[src/rtl/port_xfer_ctrl.sv]
// -----------------------------------------------------------------------------
// port_xfer_ctrl
//
// Purpose:
//   Controller-side sequencer for a bidirectional port bundle. It turns one
//   single-word read or write request into a timed bus cycle:
//     IDLE -> [TURN] -> [SETUP] -> STROBE -> [HOLD] -> IDLE
//   Bracketed phases are skipped when their length parameter is zero. TURN is
//   only entered when the requested direction differs from the direction of
//   the previous transfer. During TURN dir_to_port is 0, so the FPGA and the
//   external device never drive the bus at the same time.
//
// Ports:
//   clk, reset     : single clock, synchronous active-high reset
//   req_valid/ready: request handshake. A request transfers on a cycle where
//                    req_valid and req_ready are both 1. req_ready is 1 only
//                    in IDLE, so one transfer is in flight at a time.
//                    req_write/req_wdata are sampled only on that cycle.
//   req_write      : 1 = write, 0 = read
//   req_wdata      : write data
//   rsp_valid      : one-cycle pulse on the cycle after the last STROBE cycle
//                    of a read (never for writes)
//   rsp_rdata      : last read data, held until the next read completes
//   dir_to_port    : 1 = FPGA drives the port
//   to_port        : data driven to the port
//   from_port      : data sampled from the port
//   port_strobe    : bus-cycle strobe to the external device
//   port_wait      : only with PORT_XFER_WAIT_EN; stretches the last STROBE
//                    cycle while high
//
// Configuration macro:
//   PORT_XFER_WAIT_EN - adds port_wait. Without it, the strobe length is fixed
//                       at STROBE_CYCLES.
//
// All outputs are registered. The values are computed from the next state, so
// the output seen in a cycle matches the state of that same cycle.
// -----------------------------------------------------------------------------
module port_xfer_ctrl #(
   parameter int WIDTH         = 8,
   parameter int TURN_CYCLES   = 2,
   parameter int SETUP_CYCLES  = 1,
   parameter int STROBE_CYCLES = 2,
   parameter int HOLD_CYCLES   = 1
) (
   input  logic             clk,
   input  logic             reset,
   input  logic             req_valid,
   output logic             req_ready,
   input  logic             req_write,
   input  logic [WIDTH-1:0] req_wdata,
   output logic             rsp_valid,
   output logic [WIDTH-1:0] rsp_rdata,
   output logic             dir_to_port,
   output logic [WIDTH-1:0] to_port,
   input  logic [WIDTH-1:0] from_port,
   output logic             port_strobe
`ifdef PORT_XFER_WAIT_EN
   ,
   input  logic             port_wait
`endif
);

   // Phase counter sized for the longest phase.
   localparam int MAX_TS = (TURN_CYCLES > SETUP_CYCLES) ? TURN_CYCLES : SETUP_CYCLES;
   localparam int MAX_SH = (STROBE_CYCLES > HOLD_CYCLES) ? STROBE_CYCLES : HOLD_CYCLES;
   localparam int MAX_P  = (MAX_TS > MAX_SH) ? MAX_TS : MAX_SH;
   localparam int CNT_W  = (MAX_P < 1) ? 1 : $clog2(MAX_P + 1);

   // The counter is loaded with length-1 on phase entry. The phase ends on
   // the cycle where the count reads zero. Zero-length phases are never
   // entered, so their load value is irrelevant.
   localparam logic [CNT_W-1:0] TURN_LD   = CNT_W'((TURN_CYCLES   > 0) ? TURN_CYCLES   - 1 : 0);
   localparam logic [CNT_W-1:0] SETUP_LD  = CNT_W'((SETUP_CYCLES  > 0) ? SETUP_CYCLES  - 1 : 0);
   localparam logic [CNT_W-1:0] STROBE_LD = CNT_W'((STROBE_CYCLES > 0) ? STROBE_CYCLES - 1 : 0);
   localparam logic [CNT_W-1:0] HOLD_LD   = CNT_W'((HOLD_CYCLES   > 0) ? HOLD_CYCLES   - 1 : 0);

   typedef enum logic [2:0] {
      ST_IDLE   = 3'd0,
      ST_TURN   = 3'd1,
      ST_SETUP  = 3'd2,
      ST_STROBE = 3'd3,
      ST_HOLD   = 3'd4
   } state_t;

   state_t             r_state;
   logic [CNT_W-1:0]   r_cnt;
   logic               r_wr;
   logic [WIDTH-1:0]   r_wdata;
   logic               r_last_dir;
   logic               r_req_ready;
   logic               r_dir;
   logic [WIDTH-1:0]   r_to_port;
   logic               r_strobe;
   logic               r_rsp_valid;
   logic [WIDTH-1:0]   r_rsp_rdata;

   state_t             w_state_nxt;
   logic [CNT_W-1:0]   w_cnt_nxt;
   logic               w_wr_nxt;
   logic [WIDTH-1:0]   w_wdata_nxt;
   logic               w_last_dir_nxt;
   logic               w_rsp_fire;
   logic               w_ready_nxt;
   logic               w_dir_nxt;
   logic [WIDTH-1:0]   w_to_port_nxt;
   logic               w_strobe_nxt;
   logic               w_accept;
   logic               w_cnt_zero;
   logic               w_strobe_go;

   // r_req_ready, not the state, gates acceptance. On the first cycle after
   // reset release the state is IDLE but req_ready is still 0.
   assign w_accept   = r_req_ready & req_valid;
   assign w_cnt_zero = (r_cnt == '0);

`ifdef PORT_XFER_WAIT_EN
   assign w_strobe_go = w_cnt_zero & ~port_wait;
`else
   assign w_strobe_go = w_cnt_zero;
`endif

   // Next-state, counter and transaction-latch logic.
   always_comb begin
      w_state_nxt    = r_state;
      w_cnt_nxt      = r_cnt;
      w_wr_nxt       = r_wr;
      w_wdata_nxt    = r_wdata;
      w_last_dir_nxt = r_last_dir;
      w_rsp_fire     = 1'b0;

      case (r_state)
         ST_IDLE: begin
            if (w_accept) begin
               w_wr_nxt    = req_write;
               w_wdata_nxt = req_wdata;
               if ((req_write != r_last_dir) && (TURN_CYCLES > 0)) begin
                  w_state_nxt = ST_TURN;
                  w_cnt_nxt   = TURN_LD;
               end else if (SETUP_CYCLES > 0) begin
                  w_state_nxt = ST_SETUP;
                  w_cnt_nxt   = SETUP_LD;
               end else begin
                  w_state_nxt = ST_STROBE;
                  w_cnt_nxt   = STROBE_LD;
               end
            end
         end

         ST_TURN: begin
            if (!w_cnt_zero) begin
               w_cnt_nxt = r_cnt - 1'b1;
            end else if (SETUP_CYCLES > 0) begin
               w_state_nxt = ST_SETUP;
               w_cnt_nxt   = SETUP_LD;
            end else begin
               w_state_nxt = ST_STROBE;
               w_cnt_nxt   = STROBE_LD;
            end
         end

         ST_SETUP: begin
            if (!w_cnt_zero) begin
               w_cnt_nxt = r_cnt - 1'b1;
            end else begin
               w_state_nxt = ST_STROBE;
               w_cnt_nxt   = STROBE_LD;
            end
         end

         ST_STROBE: begin
            if (!w_cnt_zero) begin
               w_cnt_nxt = r_cnt - 1'b1;
            end else if (w_strobe_go) begin
               // Last strobe cycle: sample reads, record the bus direction.
               w_last_dir_nxt = r_wr;
               w_rsp_fire     = ~r_wr;
               if (HOLD_CYCLES > 0) begin
                  w_state_nxt = ST_HOLD;
                  w_cnt_nxt   = HOLD_LD;
               end else begin
                  w_state_nxt = ST_IDLE;
               end
            end
            // Otherwise the strobe is stretched by port_wait and the count stays at zero.
         end

         ST_HOLD: begin
            if (!w_cnt_zero) begin
               w_cnt_nxt = r_cnt - 1'b1;
            end else begin
               w_state_nxt = ST_IDLE;
            end
         end

         default: begin
            w_state_nxt = ST_IDLE;
            w_cnt_nxt   = '0;
         end
      endcase
   end

   // Output values for the state that will be current after the next edge.
   always_comb begin
      w_ready_nxt   = 1'b0;
      w_dir_nxt     = 1'b0;
      w_to_port_nxt = '0;
      w_strobe_nxt  = 1'b0;

      case (w_state_nxt)
         ST_IDLE: begin
            w_ready_nxt   = 1'b1;
            w_dir_nxt     = w_last_dir_nxt;
            // Keep driving the last value while parked in the same direction.
            w_to_port_nxt = r_to_port;
         end
         ST_TURN: begin
            w_dir_nxt     = 1'b0;
            w_to_port_nxt = '0;
         end
         ST_SETUP, ST_HOLD: begin
            w_dir_nxt     = w_wr_nxt;
            w_to_port_nxt = w_wr_nxt ? w_wdata_nxt : '0;
         end
         ST_STROBE: begin
            w_dir_nxt     = w_wr_nxt;
            w_to_port_nxt = w_wr_nxt ? w_wdata_nxt : '0;
            w_strobe_nxt  = 1'b1;
         end
         default: begin
            w_ready_nxt = 1'b0;
         end
      endcase
   end

   always_ff @(posedge clk) begin
      if (reset) begin
         r_state     <= ST_IDLE;
         r_cnt       <= '0;
         r_wr        <= 1'b0;
         r_wdata     <= '0;
         r_last_dir  <= 1'b0;
         r_req_ready <= 1'b0;
         r_dir       <= 1'b0;
         r_to_port   <= '0;
         r_strobe    <= 1'b0;
         r_rsp_valid <= 1'b0;
         r_rsp_rdata <= '0;
      end else begin
         r_state     <= w_state_nxt;
         r_cnt       <= w_cnt_nxt;
         r_wr        <= w_wr_nxt;
         r_wdata     <= w_wdata_nxt;
         r_last_dir  <= w_last_dir_nxt;
         r_req_ready <= w_ready_nxt;
         r_dir       <= w_dir_nxt;
         r_to_port   <= w_to_port_nxt;
         r_strobe    <= w_strobe_nxt;
         r_rsp_valid <= w_rsp_fire;
         if (w_rsp_fire) begin
            r_rsp_rdata <= from_port;
         end
      end
   end

   assign req_ready   = r_req_ready;
   assign dir_to_port = r_dir;
   assign to_port     = r_to_port;
   assign port_strobe = r_strobe;
   assign rsp_valid   = r_rsp_valid;
   assign rsp_rdata   = r_rsp_rdata;

endmodule

[config.mk]
export PLATFORM = ihp-sg13g2
export DESIGN_NAME = port_xfer_ctrl
export DESIGN_NICKNAME = d
export VERILOG_FILES = /design/src/rtl/port_xfer_ctrl.sv
export SDC_FILE = /design/constraint.sdc
export NUM_CORES = 1
export LEC_CHECK = 0
export BUFFER_PORTS_ARGS = -buffer_cell sg13g2_buf_2
export CAP_MARGIN = 0
export CORE_UTILIZATION = 36
export DETAILED_ROUTE_END_ITERATION = 12
export PLACE_DENSITY = 0.61
export SLEW_MARGIN = 20
export SYNTH_ARGS = -nofsm -noshare
export SYNTH_HDL_FRONTEND = slang
export SYNTH_SLANG_ARGS = --single-unit
[constraint.sdc]
create_clock -name clk -period 1.2 [get_ports clk]
set_input_delay 0.06 -clock clk [delete_from_list [all_inputs] [get_ports clk]]
set_output_delay 0.06 -clock clk [all_outputs]
set_load 0.05 [all_outputs]
# --- Yosys cells after proc, flatten, opt, wreduce, memory -nomap -nowiden ---
# Cells that the tools add are included.
totals:
  output_inout_bits: 20
  reg_bits: 35
  elab_cells: 56
classes:
  n_bitwise: 2
  eq_ne: 10
  mux: 26
  reduce_logical: 6
  add_sub_neg: 1
ops:
  columns: ["cell", "count"]
  rows:
  - ["8-bit 2-to-1 mux", 3]
  - ["8-bit one-hot mux with 2 select lines", 1]
  - ["3-bit 2-to-1 mux", 5]
  - ["3-bit one-hot mux with 5 select lines", 1]
  - ["3-bit by 2-bit equality test with 1-bit output (second input constant)", 4]
  - ["2-bit 2-to-1 mux", 5]
  - ["1-bit 2-to-1 mux", 9]
  - ["2-bit one-hot mux with 4 select lines", 1]
  - ["3-bit equality test (second input constant)", 2]
  - ["3-bit zero test", 2]
  - ["2-bit != test (second input constant)", 2]
  - ["3-bit by 1-bit equality test with 1-bit output (second input constant)", 1]
  - ["3-bit OR reduction", 1]
  - ["2-bit zero test", 1]
  - ["1-bit one-hot mux with 2 select lines", 1]
  - ["2-bit AND reduction", 1]
  - ["2-bit OR reduction", 1]
  - ["2-bit by 1-bit subtractor with 2-bit output (second input constant)", 1]
  - ["1-bit AND", 1]
  - ["1-bit != test", 1]
  - ["1-bit inverter", 1]

# --- Longest topological paths before layout ---
# Gate-level depths: netlist of run 1.
depth:
  word_depth: 7
  ltp_mapped: 8
  depth_no_buf: 5

# --- Worst setup path before layout of run 1 ---
# OpenSTA, ideal clock, no wires.
synth_timing:
  path_type: "register to register"
  startpoint: "register r_req_ready (netlist: req_ready)"
  endpoint: "register r_to_port[5] (netlist: to_port[5])"
  arrival_time_ns: 0.987
  slack_ns: 0.094
  synth_period_minus_slack_ns: 1.106
  required_time_ns: 1.081
  stages_incl_launch_ff: 7
  cell_sequence: "dfrbpq_1 > nand3b_1 > or2_1 > and2_1 > a21o_1 > buf_4 > a21o_1"
synth_between:
  elab_chain_len: 6
  word_cells_on_any_way: 14
synth_lines:
  columns: ["item", "line", "rtl"]
  rows:
  - ["from (decl)", "90", "logic r_req_ready;"]
  - ["from (signal assigned)", "254", "r_req_ready <= w_ready_nxt;"]
  - ["1-bit AND *", "113", "assign w_accept = r_req_ready & req_valid;"]
  - ["3-bit 2-to-1 mux", "133", "if (w_accept) begin"]
  - ["3-bit one-hot mux with 5 select lines", "131", "case (r_state)"]
  - ["3-bit by 2-bit equality test with 1-bit output / 3-bit equality test (equally long branches)", "209", "case (w_state_nxt)"]
  - ["3-bit OR reduction (no source line)", null, null]
  - ["8-bit one-hot mux with 2 select lines", "209", null]
  - ["to (signal assigned)", "256", "r_to_port <= w_to_port_nxt;"]
  - ["to (decl)", "92", "logic [WIDTH-1:0] r_to_port;"]
# Every way passes the cells marked *; elsewhere a longest branch is shown, timed or not.
# A chain may end at the register's enable or synchronous reset.

# --- Worst setup path after layout of run 1 ---
layout_timing:
  startpoint: "register r_state[2]"
  endpoint: "register r_to_port[1] (netlist: to_port[1])"
layout_between:
  elab_chain_len: 5
  word_cells_on_any_way: 20
layout_lines:
  columns: ["item", "line", "rtl"]
  rows:
  - ["from (decl)", "85", "state_t r_state;"]
  - ["from (signal assigned)", "249", "r_state <= w_state_nxt;"]
  - ["3-bit equality test (tied with other cells)", "131", null]
  - ["3-bit one-hot mux with 5 select lines", "131", null]
  - ["3-bit by 2-bit equality test with 1-bit output / 3-bit equality test (equally long branches)", "209", null]
  - ["3-bit OR reduction (no source line)", null, null]
  - ["8-bit one-hot mux with 2 select lines", "209", null]
# Parallel ways exist; a longest one is shown, timed or not.

==> flow_summary.json, run 1 <==
{
  "maxCapViolCount": 0,
  "grt_antenna_before_repair": 0,
  "numCtsBuffers": 9,
  "final.setup.worst_slack_ns": 0.0916,
  "syn_inst": 171,
  "required_ns": 1.31,
  "synth-main-ff-cell": "dfrbpq_1",
  "critPathArrivalTime_ns": 1.22,
  "cts.path.max_buffers": 2,
  "cpMaxStageDelayCell": "dfrbpq_1",
  "hold_class": "input port to register",
  "grt_pass1_vias": 1458,
  "start_kind": "register",
  "max_slew_margin": 0.927,
  "final_area_um2": 3880,
  "htree_levels": 3,
  "ant_nets": 0,
  "dp_worst_setup_slack_ns": 0.0684,
  "holdPathStages": 3,
  "drt_iter0_markers": 44,
  "min_to": "r_wdata[1]",
  "viasPerCell": 4.94,
  "yosysSeqAreaShare": 0.579,
  "critical-path-max-stage-delay_ns": 0.27,
  "ios": 40,
  "reg2regPathDepth": 6,
  "path_max_fanout": 7,
  "fp.dieW_um": 126,
  "grt_overflow": 0,
  "cp-end-kind": "register",
  "gp_congestion": 0.488,
  "fillCellCount": 463,
  "dpl_cell_area_um2": 3560,
  "wl_per_cell_um": 19.9,
  "outcome": "finished, final reports clean",
  "synth_most_common_cell": "nand2_1",
  "period_share": 0.924,
  "synth_top_area_cell": "dfrbpq_1",
  "netlist_area_um2": 2960,
  "synth_common_cells": "38 x nand2_1, 35 x dfrbpq_1, 24 x a21oi_1, 11 x and2_1",
  "port_buffers": 39,
  "path_clk_slew_ns": 0.04,
  "cp_cell_sequence": "nand3b_1, or2_1, and4_1, buf_1, and2_1, a21o_1",
  "core_um2": 7850,
  "cp_top_family": "simple AND/OR/NAND/NOR gates",
  "yosys-top-cells-area": "dfrbpq_1 58%, nand2_1 9.3%, a21oi_1 7.3%",
  "worst_skew_pair.late_latency_ns": 0.22,
  "r2r-end": "to_port[1]",
  "syn_area_per_cell_um2": 17.3,
  "cts_root_buffer": "buf_4",
  "leakage_nw": 266,
  "drv_fanout": 0,
  "setup_viol": 0,
  "grt_max_degree": 9,
  "vias": 1348,
  "cp.buffers_inverters": 1,
  "grt_pass1_wl_um": 8590,
  "synth-warning-count": 1,
  "areaGrowthSynthToFinish_pct": 31.1,
  "synth.distinct_cells": 28,
  "worst_slew_pin_slew_ns": 0.182,
  "dp_hpwl_um": 4090,
  "drc": 0,
  "synth_top_area_share": 0.579,
  "power_mw": 2.85,
  "die_height_um": 126,
  "clock-skew-final_ns": 0.00333,
  "ys_ff_latch": 35,
  "crit_type": "register to register",
  "drive_above_1_share": 0.205,
  "cts_tree": "built",
  "max_freq_mhz": 902,
  "tapcell.inserted": 0,
  "first_pass_iters": 4,
  "rows": 23,
  "die_area_um2": 15800,
  "reg2reg_setup_slack_ns": 0.09,
  "pwr_density_cell_nw_per_um2": 733,
  "routed_wl_um": 5420,
  "ir_drop_mv": 5.94,
  "start_util": 0.378,
  "hold_viol": 0,
  "fin_nets": 290,
  "cts.sinks": 35,
  "timing.rr.start": "r_state[2]",
  "finalCriticalPeriod_ns": 1.11,
  "timing.setup.tns_ns": 0,
  "slew_viol_final": 0,
  "min_from": "req_wdata[1]",
  "grt.total_usage": 0.0507,
  "fin_util": 0.495,
  "diodes": 0
}
cell usage in the layout, fill, tap and decap left out:
master,count
nand3_1,3
dlygate4sd3_1,8
inv_2,1
o21ai_1,3
inv_1,8
mux2_1,1
or2_1,3
a21oi_1,24
xor2_1,2
nor2b_1,1
or2_2,1
xnor2_1,1
buf_2,40
nand2_1,38
buf_1,14
a221oi_1,1
nand3b_1,1
dfrbpq_1,35
nor3_1,3
nor2_1,9
tiehi,35
and4_1,1
a21o_1,8
nand4_1,2
nor2_2,1
and3_1,1
and2_1,11
buf_4,12
a21o_2,1
a22oi_1,4
metal layers:
metal   GRT usage  up-vias  wire [um]
Metal5          0        -          0
Metal2      0.133      574       3150
Metal4          0        0         52
Metal3     0.0766       10       2220
Metal1          -      764          -
registers in the layout (all words and copies together), names as in the netlist, 2 cells and up:
register / cells
r_cnt: 2
r_state: 3
r_wdata: 8
rsp_rdata: 8
to_port: 8
what timing repair did:
item                                    CTS  global route
endpoints found under the hold margin     6             2
gates resized for setup                   0             2
endpoints found under the setup margin    0            17
setup buffers                             0             2
hold buffers                              6             2
report_power, final:
| part | total, mW | switching [mW] | internal, mW |
|---|---|---|---|
| sequential | 1.75 | 0.0363 | 1.71 |
| combinational | 0.530 | 0.323 | 0.207 |
| clock | 0.565 | 0.278 | 0.287 |
worst max-delay path by stage:
stage | startpoint | endpoint | slack [ns] | cells past startpoint
floorplan | req_ready | to_port[5] | 0.09 | 6
global placement | r_state[0] | dir_to_port | 0.04 | 5
detailed placement | r_state[0] | dir_to_port | 0.07 | 5
CTS | r_state[0] | dir_to_port | 0.04 | 5
global route | r_state[2] | dir_to_port | -0.0002 | 6
finish | r_state[2] | to_port[1] | 0.09 | 6
final cells by class:
class                   count  area (um2)  area share
repair buffers             65         639       0.164
clock inverters             5        27.2     0.00701
inverters                   4        23.6     0.00607
multi-input cells         120        1100       0.282
clock buffers               9         131      0.0336
tie cells                  35         254      0.0654
flip-flops and latches     35        1710       0.441
stage by stage:
stage | hold slack (ns) | std cells
4_1_cts | 0.000577 | 269
3_5_place_dp | 0.236 | 249
6_report | 0.0253 | 273
5_1_grt | 0.0173 | 273
2_1_floorplan | 0.166 | 205
3_3_place_gp | 0.232 | 249
logic make-up after synthesis:
family / synth area share
and+or+nand+nor: 0.207
buffers and inverters: 0.0502
xor gates and xnor gates: 0.0147
muxes: 0.00612
AOI/OAI and AO/OA: 0.141
other: 0.00245
DFF: 0.579
worst register-to-register path, stage by stage (launching register included):
cell	delay [ns]
dfrbpq_1	0.27
nand3b_1	0.13
or2_1	0.11
and4_1	0.18
buf_1	0.13
and2_1	0.12
a21o_1	0.06
No activity file was read; power rests on OpenSTA's default activity.
==> inputs of run 2 (changes only) <==
- PLACE_DENSITY: 0.61 -> default
- PLACE_DENSITY_LB_ADDON: default -> 0.05
- clock period: 1.2 -> 1.15 ns (I/O delays scaled with it)
==> flow_summary.json, run 2 (synthesis results as in run 1) <==
{
  "fin_nets": 294,
  "start_util": 0.378,
  "drv_fanout": 0,
  "worstSetupEndpoint": "to_port[5]",
  "cts.sinks": 35,
  "cpMaxStageDelayCell": "dfrbpq_2",
  "switching_power_uw": 673,
  "ir_drop_mv": 19.5,
  "ant_nets": 0,
  "clock_power_share": 0.193,
  "grt_pass1_wl_um": 8500,
  "holdWs_ns": 0.0185,
  "share_seq_of_total_power": 0.610,
  "grt_pass1_vias": 1384,
  "die_height_um": 126,
  "cts.path.max_buffers": 2,
  "start_kind": "register",
  "drc": 0,
  "drt_iter0_markers": 37,
  "ios": 40,
  "pwr_density_cell_nw_per_um2": 769,
  "cts_root_buffer": "buf_4",
  "diodes": 0,
  "crit_type": "register to register",
  "startpoint": "r_state[1]",
  "max_freq_mhz": 926,
  "rows": 23,
  "max_slew_margin": 0.931,
  "placed_cells": 255,
  "routed_wl_um": 5650,
  "dpl_cell_area_um2": 3640,
  "swShare": 0.224,
  "worst_slew_pin_slew_ns": 0.173,
  "slew_viol_final": 0,
  "finalCriticalPeriod_ns": 1.08,
  "final_cell_mix": "41 x buf_2, 38 x nand2_1, 35 x tiehi",
  "dp_hpwl_um": 4410,
  "cp_cell_sequence": "or2_1, or2_1, and2_1, a21o_2, a21o_1",
  "reg2reg_setup_slack_ns": 0.07,
  "setup_viol": 0,
  "crit_top_cell": "or2_1",
  "final_area_um2": 3910,
  "first_pass_iters": 4,
  "drive_above_1_share": 0.213,
  "required_ns": 1.25,
  "die_area_um2": 15800,
  "timing.setup.tns_ns": 0,
  "viasPerCell": 4.94,
  "hold_viol": 0,
  "grt_antenna_before_repair": 0,
  "r2r-end": "to_port[5]",
  "grt_max_degree": 9,
  "core_um2": 7850,
  "fp.dieW_um": 126,
  "wl_per_cell_um": 20.4,
  "maxCapViolCount": 0,
  "outcome": "finished, final reports clean",
  "grt_overflow": 0,
  "vias": 1368,
  "areaGrowthSynthToFinish_pct": 32.0,
  "p_int_mw": 2.33,
  "path_max_fanout": 8,
  "port_buffers": 39,
  "grt.total_usage": 0.0503,
  "mostFrequentLayoutCell": "buf_2",
  "fin_cells": 277,
  "timing.rr.start": "r_state[1]",
  "reg2regPathDepth": 5,
  "critPathArrivalTime_ns": 1.18,
  "tapcell.inserted": 0,
  "clock-skew-final_ns": 0.00336,
  "critical-path-max-stage-delay_ns": 0.22,
  "cp-end-kind": "register",
  "worst_skew_pair.late_latency_ns": 0.22,
  "htree_levels": 3,
  "numCtsBuffers": 9,
  "hold_class": "input port to register",
  "p_comb_frac": 0.197,
  "path_clk_slew_ns": 0.04,
  "min_from": "from_port[2]",
  "leakage_nw": 258,
  "cts_tree": "built",
  "period_share": 0.939,
  "gp_congestion": 0.476
}
## run 2: worst max-delay path: cells and delay by family (launching register included)
family,cells,cell delay (ns)
simple gates,3,0.41
compound gates,2,0.34
flops,1,0.22
## run 2: through the flow
step	utilization	total power, mW	setup slack (ns)
after detailed placement	0.464	2.42	-0.0154
after global routing	0.499	3.16	-0.0101
after CTS	0.493	3.02	0.0166
after global placement	0.464	2.40	0.0668
final	0.499	3.01	0.0701
after floorplan	-	2.25	0.0440
## run 2: what timing repair did
| item | CTS | global route |
|---|---|---|
| setup endpoints to repair | 8 | 13 |
| hold buffers | 4 | 1 |
| pin swaps | 0 | 5 |
| gates resized for setup | 1 | 4 |
| setup buffers | 0 | 3 |
| hold endpoints to repair | 4 | 1 |
## run 2: per-layer routing
metal / vias to the layer above / wire, um / global-route usage
Metal1: 773 / - / -
Metal2: 571 / 3260 / 0.131
Metal3: 24 / 2270 / 0.0771
Metal4: 0 / 116 / 0
Metal5: - / 0 / 0
## run 2: layout make-up
class / count / area, um2
clock buffers: 9 / 131
tie cells: 35 / 254
repair buffers: 69 / 660
inverters: 4 / 23.6
multi-input cells: 120 / 1100
clock inverters: 5 / 27.2
fillers: 490 / 3930
flip-flops and latches: 35 / 1720
## run 2: worst min path at each step
stage                   end  depth (start not counted)
6_report       rsp_rdata[2]                          3
5_1_grt        rsp_rdata[2]                          3
4_1_cts        rsp_rdata[2]                          3
3_5_place_dp   rsp_rdata[0]                          3
3_3_place_gp   rsp_rdata[1]                          3
2_1_floorplan  rsp_rdata[0]                          2
## run 2: power groups by stage
stage	Clock [mW]	Sequential, mW	Combinational [mW]
floorplan	0	1.89	0.368
global placement	0	1.85	0.557
detailed placement	0	1.85	0.570
CTS	0.604	1.83	0.585
global route	0.658	1.84	0.661
finish	0.581	1.83	0.593
==> inputs of run 3 (changes only) <==
- HOLD_SLACK_MARGIN: default -> 0.05
==> flow_summary.json, run 3 (synthesis results as in run 1) <==
{
  "slew_viol_final": 0,
  "fin_util": 0.524,
  "htree_levels": 3,
  "drive_above_1_share": 0.204,
  "areaGrowthSynthToFinish_pct": 38.6,
  "mostFrequentLayoutCell": "buf_2",
  "drt_iter0_markers": 41,
  "max_slew_margin": 0.929,
  "numCtsBuffers": 9,
  "final.setup.worst_slack_ns": 0.0719,
  "cts.path.max_buffers": 2,
  "tapcell.inserted": 0,
  "diodes": 0,
  "wl_metal3_um": 2290,
  "fin_cells": 289,
  "path_max_fanout": 8,
  "fp.dieW_um": 126,
  "grt_pass1_vias": 1425,
  "hold_viol": 0,
  "cts_tree": "built",
  "crit_top_cell": "or2_1",
  "first_pass_iters": 4,
  "ant_nets": 0,
  "setup_viol": 0,
  "vias": 1430,
  "worst_skew_pair.late_latency_ns": 0.22,
  "dp_worst_setup_slack_ns": -0.0154,
  "path_clk_slew_ns": 0.04,
  "grt_antenna_before_repair": 0,
  "core_um2": 7850,
  "grt.total_usage": 0.0512,
  "rows": 23,
  "clock-skew-final_ns": 0.00355,
  "port_buffers": 39,
  "grt_pass1_wl_um": 8740,
  "worst_slew_pin_slew_ns": 0.179,
  "cp-end-kind": "register",
  "max_freq_mhz": 928,
  "pwr_density_cell_nw_per_um2": 739,
  "maxCapViolCount": 0,
  "routed_wl_um": 5760,
  "viasPerCell": 4.95,
  "wl_per_cell_um": 19.9,
  "drc": 0,
  "min_from": "req_write",
  "required_ns": 1.25,
  "cp_cell_sequence": "or2_1, or2_1, and2_1, a21o_2, a21o_1",
  "drv_fanout": 0,
  "grt_max_degree": 9,
  "power_mw": 3.04,
  "leakage_nw": 251,
  "dr_wl_metal4_um": 94,
  "outcome": "finished, final reports clean",
  "ios": 40,
  "fin_nets": 306,
  "die_area_um2": 15800,
  "cpMaxStageDelayCell": "dfrbpq_2",
  "gp_congestion": 0.476,
  "dp_hpwl_um": 4410,
  "cts.sinks": 35,
  "placed_cells": 255,
  "critPathArrivalTime_ns": 1.18,
  "final_cell_mix": "41 x buf_2, 38 x nand2_1, 35 x tiehi",
  "critical-path-max-stage-delay_ns": 0.21,
  "period_share": 0.937,
  "start_kind": "register",
  "finalCriticalPeriod_ns": 1.08,
  "start_util": 0.378,
  "timing.rr.start": "r_state[1]",
  "crit_type": "register to register",
  "hold_class": "input port to register",
  "ir_drop_mv": 6.05,
  "startpoint": "r_state[1]",
  "metal2_length_um": 3370,
  "die_height_um": 126,
  "cts_root_buffer": "buf_4",
  "grt_overflow": 0
}
[run 3: cell count changes in the layout (fill, tap and decap cells not counted)]
| cell | delta |
|---|---|
| dlygate4sd3_1 | +12 |
[run 3: report_power, final]
group | total (mW) | switching, mW | internal, mW
combinational | 0.622 | 0.357 | 0.265
sequential | 1.83 | 0.0417 | 1.79
clock | 0.580 | 0.281 | 0.299
[run 3: worst paths after layout]
check | to | cells past startpoint | slack, ns
worst max-delay path | to_port[5] | 5 | 0.07
worst min-delay path | r_wr | 3 | 0.07
worst max register to register | to_port[5] | 5 | 0.07
worst min register to register | rsp_rdata[3] | 2 | 0.30
[run 3: what timing repair did]
item / 4_1_cts / 5_1_grt
hold buffers: 17 / 0
hold endpoints to repair: 16 / 0
setup buffers: 0 / 3
endpoints found under the setup margin: 8 / 13
resized for setup: 1 / 4
pin swaps: 0 / 5
[run 3: metrics by stage]
stage          TNS [ns]  hold WS (ns)  instance area (um2)
3_5_place_dp    -0.0810         0.232                 3640
5_1_grt         -0.0128        0.0535                 4110
3_3_place_gp          0         0.229                 3640
4_1_cts               0        0.0580                 4080
6_report              0        0.0664                 4110
2_1_floorplan         0         0.163                 3210
[run 3: layout make-up]
type	count	area [um2]
Multi-Input combinational cell	120	1100
Fill cell	471	3740
Tie cell	35	254
Clock inverter	5	27.2
Sequential cell	35	1720
Inverter	4	23.6
Clock buffer	9	131
Timing Repair Buffer	81	856
[run 3: worst max-delay path: cells and delay by family, from the launching register on]
family,cells,cell delay [ns]
AND/OR/NAND/NOR,3,0.41
flip-flops,1,0.21
AO/OA/AOI/OAI,2,0.33
[run 3: metal layers]
layer	share of wire	up-vias	global-route usage
Metal5	0	-	0
Metal4	0.016	0	0
Metal3	0.40	22	0.0782
Metal2	0.59	612	0.134
Metal1	-	796	-
